### config.mk
export PLATFORM = asap7
export DESIGN_NAME = jtframe_dump_trigger
export DESIGN_NICKNAME = d
export VERILOG_FILES = /design/src/rtl/jtframe_dump_trigger.sv
export SDC_FILE = /design/constraint.sdc
export NUM_CORES = 1
export LEC_CHECK = 0
export BUFFER_PORTS_ARGS = -buffer_cell BUFx2_ASAP7_75t_R
export CORE_ASPECT_RATIO = 0.7
export CORE_MARGIN = 1.5
export CORE_UTILIZATION = 40
export CORNER = BC
export DETAILED_ROUTE_END_ITERATION = 10
export MAX_ROUTING_LAYER = M5
export PLACE_DENSITY = 0.62
export SKIP_CTS_REPAIR_TIMING = 1
export SLEW_MARGIN = 10
export SYNTH_ARGS = -nofsm -noshare
export SYNTH_HDL_FRONTEND = slang
export SYNTH_SLANG_ARGS = --single-unit
export TNS_END_PERCENT = 100
### constraint.sdc
# times in ps, capacitances in fF
create_clock -name clk -period 240 [get_ports clk]
set_clock_uncertainty 20 [all_clocks]
set_input_delay 48 -clock clk [delete_from_list [all_inputs] [get_ports clk]]
set_output_delay 48 -clock clk [all_outputs]
set_load 2 [all_outputs]
### src/rtl/jtframe_dump_trigger.sv
// Frame-based dump window trigger: opens on a start frame (or on the end of
// ROM download) and optionally closes on a stop frame.
module jtframe_dump_trigger #(
  parameter int unsigned START_FRAME = 0,
  parameter int unsigned STOP_FRAME  = 0,
  parameter int unsigned LOADROM     = 0,
  parameter int unsigned MINCYC      = 16
) (
  input  logic        clk,
  input  logic        rst,
  input  logic        vs,
  input  logic        downloading,
  output logic [31:0] frame_cnt,
  output logic        dump_en,
  output logic        dump_start,
  output logic        dump_stop,
  output logic [1:0]  st
);

  localparam int unsigned FW = 32;
  localparam int unsigned CW = 32;

  typedef enum logic [1:0] {
    IDLE    = 2'd0,
    ARMED   = 2'd1,
    DUMPING = 2'd2,
    DONE    = 2'd3
  } state_t;

  state_t          st_q;
  state_t          st_nx;
  logic            vs_l;
  logic            dl_l;
  logic            vs_fall;
  logic            dl_fall;
  logic [CW-1:0]   cyc_cnt;
  logic            start_hit;
  logic            stop_hit;
  logic            en_nx;
  logic            start_nx;
  logic            stop_nx;

  assign vs_fall = vs_l & ~vs;
  assign dl_fall = dl_l & ~downloading;
  assign st      = st_q;

  // Edge history, frame counter (download clear wins) and saturating cycle counter
  always_ff @(posedge clk or posedge rst) begin
    if (rst) begin
      vs_l      <= 1'b0;
      dl_l      <= 1'b0;
      frame_cnt <= '0;
      cyc_cnt   <= '0;
    end else begin
      vs_l <= vs;
      dl_l <= downloading;
      if (downloading) begin
        frame_cnt <= '0;
      end else if (vs_fall) begin
        frame_cnt <= frame_cnt + FW'(1);
      end
      if (cyc_cnt != CW'(MINCYC)) begin
        cyc_cnt <= cyc_cnt + CW'(1);
      end
    end
  end

  // Window open/close conditions compare against the pre-increment frame count
  always_comb begin
    start_hit = 1'b0;
    if (LOADROM != 0) begin
      start_hit = dl_fall && (cyc_cnt == CW'(MINCYC));
    end else if (START_FRAME == 0) begin
      start_hit = 1'b1;
    end else begin
      start_hit = vs_fall && (frame_cnt == FW'(START_FRAME));
    end
    stop_hit = (STOP_FRAME != 0) && vs_fall && (frame_cnt == FW'(STOP_FRAME));
  end

  // State and registered outputs
  always_ff @(posedge clk or posedge rst) begin
    if (rst) begin
      st_q       <= IDLE;
      dump_en    <= 1'b0;
      dump_start <= 1'b0;
      dump_stop  <= 1'b0;
    end else begin
      st_q       <= st_nx;
      dump_en    <= en_nx;
      dump_start <= start_nx;
      dump_stop  <= stop_nx;
    end
  end

  // Next state
  always_comb begin
    st_nx = st_q;
    unique case (st_q)
      IDLE:    st_nx = ARMED;
      ARMED:   if (start_hit) st_nx = DUMPING;
      DUMPING: if (stop_hit) st_nx = DONE;
      default: st_nx = st_q;
    endcase
  end

  // Output values for the next cycle, so they line up with the registered state
  always_comb begin
    en_nx    = (st_nx == DUMPING);
    start_nx = (st_nx == DUMPING) && (st_q != DUMPING);
    stop_nx  = (st_nx == DONE) && (st_q != DONE);
  end

endmodule

==> flow_summary.json, run 1 <==
{
  "clk_path_buf_depth": 2,
  "r2r-end": "frame_cnt[22]",
  "diodes": 0,
  "timing.slew.headroom_pct": 74.60,
  "grt_pass1_vias": 1829,
  "status": "complete, no violations",
  "drv_slew": 0,
  "die_area_um2": 129.8,
  "path_clk_slew_ps": 23,
  "finalPower_uw": 278.4,
  "final_common_cell": "BUFx2",
  "path_class": "flop to flop",
  "grt_max_degree": 32,
  "io_pins": 41,
  "pre_cts_ws_ps": 11.18,
  "clk_latency_ps": 38,
  "setup_tns_ps": 0,
  "grt_util_all_layers_pct": 6.855,
  "drive_above_1_share_pct": 41.32,
  "routabilityCongestion": 0.5387,
  "fp.dieH_um": 9.994,
  "cts-root-buf": "BUFx2",
  "worst_slew_pin_slew_ps": 81.27,
  "fin_nets": 291,
  "hold_violations": 0,
  "h-tree-depth": 2,
  "wl_per_cell_um": 1.553,
  "dp_hpwl_um": 417.8,
  "vdd_drop_max_v": 0.002213,
  "end_kind": "flop",
  "fmax_mhz": 4294,
  "cap_violations": 0,
  "die_w_um": 12.99,
  "cp_top_family": "simple AND/OR/NAND/NOR gates",
  "r2r-start": "frame_cnt[2]",
  "cp_data_required_time_ps": 245,
  "min_period_ps": 232.9,
  "io_buffers": 39,
  "synth.avg_cell_area_um2": 0.1479,
  "p_leak_uw": 0.01914,
  "startpoint": "frame_cnt[2]",
  "wl_um": 525,
  "path_buf_inv": 0,
  "power_density_nw_per_um2": 7768,
  "crit_path_cell_trace": "OR4x1 > AO211x2 > OR5x1 > XNOR2x2 > AND2x2",
  "ys_seq_area_share_pct": 50.18,
  "fin_crit_sh_pct": 97.04,
  "critical_path.max_fanout": 16,
  "ff2ff_setup_slack_ps": 7,
  "num_vias": 1925,
  "synth_ff_type": "DFFASRHQNx1",
  "area.growth.synth_to_final_pct": 28.22,
  "syn_inst": 189,
  "initial_core_util_pct": 41.67,
  "core_um2": 67.07,
  "drt_iter0_drc": 33,
  "setup_ws_ps": 7.100,
  "clock_sinks": 37,
  "grt-ovfl-total": 0,
  "drtAntennaViolNets": 0,
  "rows": 25,
  "ys_ff_latch": 37,
  "grt_first_pass_wirelength_um": 881,
  "max_stage_delay_ps": 48,
  "drc": 0,
  "rr_worst_depth": 5,
  "fin_util_pct": 53.43,
  "worstHoldPathType": "primary input to async pin",
  "final_cell_mix": "BUFx2 (49), INVx1 (39), DFFASRHQNx1 (37), TIEHIx1 (37), AND2x2 (19)",
  "cts_tree": "done",
  "rsz0062_at_grt": "no",
  "yosysUniqueCellTypes": 27,
  "async_reset_ff_share_pct": 100.0,
  "crit_arrival_ps": 238,
  "post_drt_via_cell_ratio": 5.695,
  "critPathSlowestCell": "DFFASRHQNx1",
  "numCtsBuffers": 5,
  "setup_violations": 0,
  "startpoint_type": "flop",
  "syn_area_um2": 27.95,
  "fillers": 392,
  "drtPass1Iterations": 2,
  "ys_warn_count": 1
}
[synthesized netlist by cell type (all sizes together) (3+ instances only)]
master | number | area, um2
BUF | 5 | 0.4374
INV | 39 | 1.706
OR2 | 9 | 0.7873
OR3 | 11 | 1.021
OAI21 | 8 | 0.9331
AO21 | 3 | 0.2624
AND2 | 19 | 1.662
DFFASRHQN | 37 | 14.03
AND3 | 11 | 0.9769
XNOR2 | 18 | 2.901
OR5 | 5 | 0.5832
OR4 | 10 | 1.021
NAND2 | 3 | 0.2624
[metrics by stage]
step                      instances  hold slack [ps]  cell area [um2]
final                           338            3.529            35.84
after CTS                       336           -14.13            35.69
after detailed placement        328            19.86            35.11
after global placement          328            19.42            35.11
after floorplan                 225            18.03            29.52
after global routing            338            3.252            35.84
[routing by layer]
layer,vias to the layer above,wire length (um),track usage (%)
M7,-,0,-
M6,0,0,-
M5,0,31,2.534
M4,28,41,1.798
M3,107,217,8.749
M2,1033,235,13.02
M1,757,-,-
[worst register-to-register path, stage by stage, from the launching register on]
cell,delay [ps]
DFFASRHQNx1,48
OR4x1,35
AO211x2,36
OR5x1,44
XNOR2x2,23
AND2x2,14
[power breakdown]
part	total, uW	internal (uW)	switching (uW)
registers	133	132	0.919
clock network	117	43.9	73.3
logic	27.9	9.32	18.6
[registers in the layout, summed over array words and instances (netlist names)]
name / count
frame_cnt: 32
vs_l: 1
dump_en: 1
st: 2
dump_start: 1
[worst max path at each step]
stage	end	cells past startpoint	slack, ps
3_3_place_gp	frame_cnt[22]	6	15
2_1_floorplan	frame_cnt[30]	6	16
5_1_grt	frame_cnt[22]	5	3
3_5_place_dp	frame_cnt[22]	5	11
4_1_cts	frame_cnt[22]	5	8
6_report	frame_cnt[22]	5	7
[final cells by class]
class | count | area [um2] | area share [%]
multi-input cells | 106 | 11.69 | 32.63
clock buffers | 8 | 0.5832 | 1.627
well taps | 50 | 1.458 | 4.068
repair buffers | 60 | 4.709 | 13.14
tie cells | 38 | 1.662 | 4.638
flip-flops and latches | 37 | 14.03 | 39.14
inverters | 39 | 1.706 | 4.760
[logic make-up after synthesis]
family                 synth area share (%)
flip-flops                            50.18
AND/OR/NAND/NOR                       23.47
AO/OA/AOI/OAI                         7.981
buffers and inverters                 7.668
XOR/XNOR                              10.38
other                                0.3130
No activity file was read; power rests on OpenSTA's default activity.
==> run 2: changes to the inputs <==
--- a/config.mk
+++ b/config.mk
@@ -14,7 +14,7 @@
 export MAX_ROUTING_LAYER = M5
 export PLACE_DENSITY = 0.62
 export SKIP_CTS_REPAIR_TIMING = 1
-export SLEW_MARGIN = 10
+export SLEW_MARGIN = 15
 export SYNTH_ARGS = -nofsm -noshare
 export SYNTH_HDL_FRONTEND = slang
 export SYNTH_SLANG_ARGS = --single-unit
==> constraint.sdc (replaced) <==
# times in ps, capacitances in fF
create_clock -name clk -period 240 [get_ports clk]
set_clock_uncertainty 20 [all_clocks]
set_input_delay 24 -clock clk [delete_from_list [all_inputs] [get_ports clk]]
set_output_delay 24 -clock clk [all_outputs]
set_load 2 [all_outputs]
==> flow_summary.json, run 2 (synthesis results as in run 1) <==
{
  "fin_crit_sh_pct": 95.94,
  "num_vias": 1907,
  "path_clk_slew_ps": 24,
  "grt-ovfl-total": 0,
  "wl_um": 517,
  "timing.slew.headroom_pct": 73.52,
  "grt_max_degree": 38,
  "grt_first_pass_wirelength_um": 852,
  "path_class": "flop to flop",
  "dp_hpwl_um": 407.3,
  "dp.cells": 324,
  "crit_path_cell_trace": "OR4x1 > AO211x2 > OR5x1 > OAI21x1 > AND3x2",
  "io_buffers": 39,
  "p_seq_share_pct": 46.5,
  "stdcell_count": 339,
  "status": "complete, no violations",
  "final_cell_mix": "BUFx2 (53), INVx1 (39), DFFASRHQNx1 (37), TIEHIx1 (37), AND2x2 (19)",
  "h-tree-depth": 2,
  "grt_pass1_vias": 1796,
  "setup_ws_ps": 9.743,
  "pre_cts_ws_ps": 13.70,
  "setup_tns_ps": 0,
  "cap_violations": 0,
  "core_um2": 67.07,
  "numCtsBuffers": 5,
  "rows": 25,
  "startpoint_type": "flop",
  "min_period_ps": 230.3,
  "path_buf_inv": 0,
  "r2r-end": "frame_cnt[30]",
  "fin_area_um2": 35.90,
  "ff2ff_setup_slack_ps": 10,
  "clk_latency_ps": 38,
  "drc": 0,
  "fillers": 380,
  "setup_violations": 0,
  "routabilityCongestion": 0.5375,
  "largest_register_ff_count": 32,
  "vdd_drop_max_v": 0.002926,
  "grt_util_all_layers_pct": 6.648,
  "holdWs_ps": 1.155,
  "clk_path_buf_depth": 2,
  "drive_above_1_share_pct": 41.52,
  "worstHoldPathType": "primary input to async pin",
  "cts-root-buf": "BUFx2",
  "r2r-start": "frame_cnt[2]",
  "multi_input_area_um2": 11.69,
  "drv_slew": 0,
  "switching_share_pct": 32.18,
  "p_int_uw": 194.3,
  "cp_data_required_time_ps": 245,
  "end_kind": "flop",
  "drtAntennaViolNets": 0,
  "cp_top_family": "simple AND/OR/NAND/NOR gates",
  "worst_slew_pin_slew_ps": 84.74,
  "clock_sinks": 37,
  "diodes": 0,
  "fp.dieH_um": 9.994,
  "final_common_cell": "BUFx2",
  "power_density_nw_per_um2": 7982,
  "critical_path.max_fanout": 16,
  "initial_core_util_pct": 41.67,
  "seqCellArea_um2": 14.03,
  "fmax_mhz": 4343,
  "pwr-share-comb_pct": 9.9,
  "io_pins": 41,
  "rr_worst_depth": 5,
  "drtPass1Iterations": 2,
  "cts_tree": "done",
  "die_w_um": 12.99,
  "crit_arrival_ps": 236,
  "post_drt_via_cell_ratio": 5.625,
  "die_area_um2": 129.8,
  "critPathSlowestCell": "DFFASRHQNx1",
  "p_leak_uw": 0.01893,
  "area.growth.synth_to_final_pct": 28.43,
  "clkPwrFrac_pct": 43.5,
  "max_stage_delay_ps": 48,
  "drt_iter0_drc": 78,
  "place_area_um2": 34.70,
  "switchingPower_uw": 92.21,
  "hold_violations": 0,
  "largest_register": "frame_cnt",
  "rsz0062_at_grt": "no",
  "wl_per_cell_um": 1.525,
  "fin_nets": 293
}
==> run 2: cell types whose count changed in the layout (fill, tap and decap cells not counted) <==
cell / before / now
BUFx8: 0 / 1
BUFx3: 18 / 15
BUFx6f: 1 / 0
BUFx2: 49 / 53
==> run 2: per-stage QoR <==
| step | total power, uW | utilization [%] |
|---|---|---|
| after floorplan | 158.1 | - |
| after global placement | 163.6 | 51.74 |
| after detailed placement | 163.7 | 51.74 |
| after CTS | 285.3 | 52.65 |
| after global routing | 297.6 | 53.52 |
| final | 286.5 | 53.52 |
==> run 2: area by class of cell <==
type / instances / share of cell area [%]
flip-flops and latches: 37 / 39.07
multi-input cells: 106 / 32.58
repair buffers: 62 / 13.20
inverters: 39 / 4.752
tie cells: 38 / 4.630
well taps: 50 / 4.062
clock buffers: 7 / 1.706
==> run 2: metal layers <==
layer / GRT usage [%] / share of wire [%] / wire length, um / vias up
M1: - / - / - / 759
M2: 12.44 / 46 / 237 / 1024
M3: 8.654 / 40 / 207 / 97
M4: 1.984 / 8.5 / 44 / 27
M5: 2.181 / 5.6 / 29 / 0
M6: - / 0 / 0 / 0
M7: - / 0 / 0 / -
==> run 2: worst min-delay path, stage by stage <==
cell and delay [ps]:
BUFx2 10, BUFx2 12, INVx1 5, BUFx3 36
==> run 2: worst max-delay path by stage <==
stage                         end  slack (ps)          from  depth (start not counted)
global placement    frame_cnt[22]          15  frame_cnt[2]                          5
CTS                 frame_cnt[22]          10  frame_cnt[2]                          5
floorplan           frame_cnt[30]          16  frame_cnt[0]                          6
finish              frame_cnt[30]          10  frame_cnt[2]                          5
detailed placement  frame_cnt[22]          14  frame_cnt[2]                          5
global route        frame_cnt[30]           6  frame_cnt[2]                          5
==> run 2: power groups by stage <==
stage / Sequential, uW / Clock, uW / Combinational (uW)
floorplan: 138 / 0 / 20.1
global placement: 138 / 0 / 25.8
detailed placement: 138 / 0 / 25.8
CTS: 133 / 126 / 25.8
global route: 133 / 134 / 30.7
finish: 133 / 125 / 28.5
==> run 3: changes to the inputs <==
--- a/config.mk
+++ b/config.mk
@@ -7,7 +7,7 @@
 export LEC_CHECK = 0
 export BUFFER_PORTS_ARGS = -buffer_cell BUFx2_ASAP7_75t_R
 export CORE_ASPECT_RATIO = 0.7
-export CORE_MARGIN = 1.5
+export CORE_MARGIN = 2.5
 export CORE_UTILIZATION = 40
 export CORNER = BC
 export DETAILED_ROUTE_END_ITERATION = 10
==> flow_summary.json, run 3 (synthesis results as in run 1) <==
{
  "vdd_drop_max_v": 0.002486,
  "crit_path_cell_trace": "OR4x1 > AO211x2 > OR5x1 > XNOR2x2 > AND2x2",
  "clk_path_buf_depth": 2,
  "grt_max_degree": 38,
  "fillers": 373,
  "path_clk_slew_ps": 23,
  "core_um2": 67.07,
  "pre_cts_ws_ps": 12.69,
  "final_cell_mix": "BUFx2 (55), INVx1 (39), DFFASRHQNx1 (37), TIEHIx1 (37), AND2x2 (19)",
  "die_w_um": 14.99,
  "max_stage_delay_ps": 48,
  "fmax_mhz": 4343,
  "drv_slew": 0,
  "fin_nets": 295,
  "p_leak_uw": 0.01904,
  "area.growth.synth_to_final_pct": 28.95,
  "drt_iter0_drc": 49,
  "setup_ws_ps": 9.741,
  "final_common_cell": "BUFx2",
  "finalPower_uw": 289.2,
  "drive_above_1_share_pct": 41.92,
  "grt_pass1_vias": 1755,
  "status": "complete, no violations",
  "wl_per_cell_um": 1.724,
  "grt_util_all_layers_pct": 5.025,
  "worst_slew_pin_slew_ps": 92.14,
  "io_buffers": 39,
  "rsz0062_at_grt": "no",
  "post_drt_via_cell_ratio": 5.789,
  "clk_latency_ps": 38,
  "io_pins": 41,
  "grt-ovfl-total": 0,
  "r2r-start": "frame_cnt[2]",
  "cts-root-buf": "BUFx2",
  "startpoint_type": "flop",
  "m4_length_um": 60,
  "h-tree-depth": 2,
  "dp_hpwl_um": 454.3,
  "cp_top_family": "simple AND/OR/NAND/NOR gates",
  "drtAntennaViolNets": 0,
  "grt_first_pass_wirelength_um": 909,
  "timing.slew.headroom_pct": 71.21,
  "fin_area_um2": 36.04,
  "end_kind": "flop",
  "largest_register_ff_count": 32,
  "critical_path.max_fanout": 16,
  "cp_data_required_time_ps": 246,
  "fin_crit_sh_pct": 95.94,
  "routabilityCongestion": 0.5712,
  "drtPass1Iterations": 3,
  "numCtsBuffers": 5,
  "rows": 25,
  "power_density_nw_per_um2": 8025,
  "critPathSlowestCell": "DFFASRHQNx1",
  "setup_violations": 0,
  "path_buf_inv": 0,
  "wl_um": 588,
  "drc": 0,
  "min_period_ps": 230.3,
  "clock_sinks": 37,
  "fp.dieH_um": 11.99,
  "path_class": "flop to flop",
  "diodes": 0,
  "hold_violations": 0,
  "place_area_um2": 34.70,
  "crit_arrival_ps": 236,
  "cap_violations": 0,
  "wl_m3_um": 266,
  "worstHoldPathType": "primary input to async pin",
  "initial_core_util_pct": 41.67,
  "num_vias": 1974,
  "die_area_um2": 179.8,
  "setup_tns_ps": 0,
  "largest_register": "frame_cnt",
  "wl_m2_um": 243,
  "startpoint": "frame_cnt[2]",
  "cts_tree": "done"
}
[run 3: changes by cell type in the layout (fill, tap and decap cells not counted)]
cell | before | now
BUFx2 | 53 | 55
[run 3: final timing paths]
check                                 to  slack, ps  depth (start not counted)
max in group asynchronous  frame_cnt[11]        162                          5
max                        frame_cnt[22]         10                          5
min reg2reg                        st[1]         20                          1
min in group clk           frame_cnt[11]         11                          5
min                                 vs_l         10                          5
max reg2reg                frame_cnt[22]         10                          5
[run 3: power breakdown]
part / leakage (uW) / internal [uW] / switching, uW
clock: 0.000413 / 52.2 / 74.6
sequential: 0.00376 / 132 / 0.944
combinational: 0.0149 / 10.0 / 19.1
total: 0.0190 / 195 / 94.6
[run 3: per-layer routing]
metal	vias to the layer above	part of all wire (%)	track usage (%)
M5	0	3.1	1.056
M3	98	45	7.157
M1	763	-	-
M4	27	10	2.050
M2	1086	41	8.623
M6	0	0	-
M7	-	0	-
[run 3: layout make-up]
type / instances / area (um2) / share of cell area [%]
sequential: 37 / 14.03 / 38.92
multi-input combinational: 106 / 11.69 / 32.44
tie: 38 / 1.662 / 4.612
timing repair buffer: 64 / 4.884 / 13.55
clock buffer: 7 / 0.6124 / 1.699
inverter: 39 / 1.706 / 4.733
tap: 50 / 1.458 / 4.045
[run 3: tightest hold or removal path, cell delays in order]
cell and delay (ps):
BUFx2 10, BUFx2 12, BUFx2 12, INVx1 5, BUFx3 34
[run 3: through the flow]
step	util, %	hold WS, ps	cells
2_1_floorplan	-	-5.972	225
3_3_place_gp	51.74	5.910	324
3_5_place_dp	51.74	5.993	324
4_1_cts	52.65	-37.66	331
5_1_grt	53.74	9.914	341
6_report	53.74	10.45	341
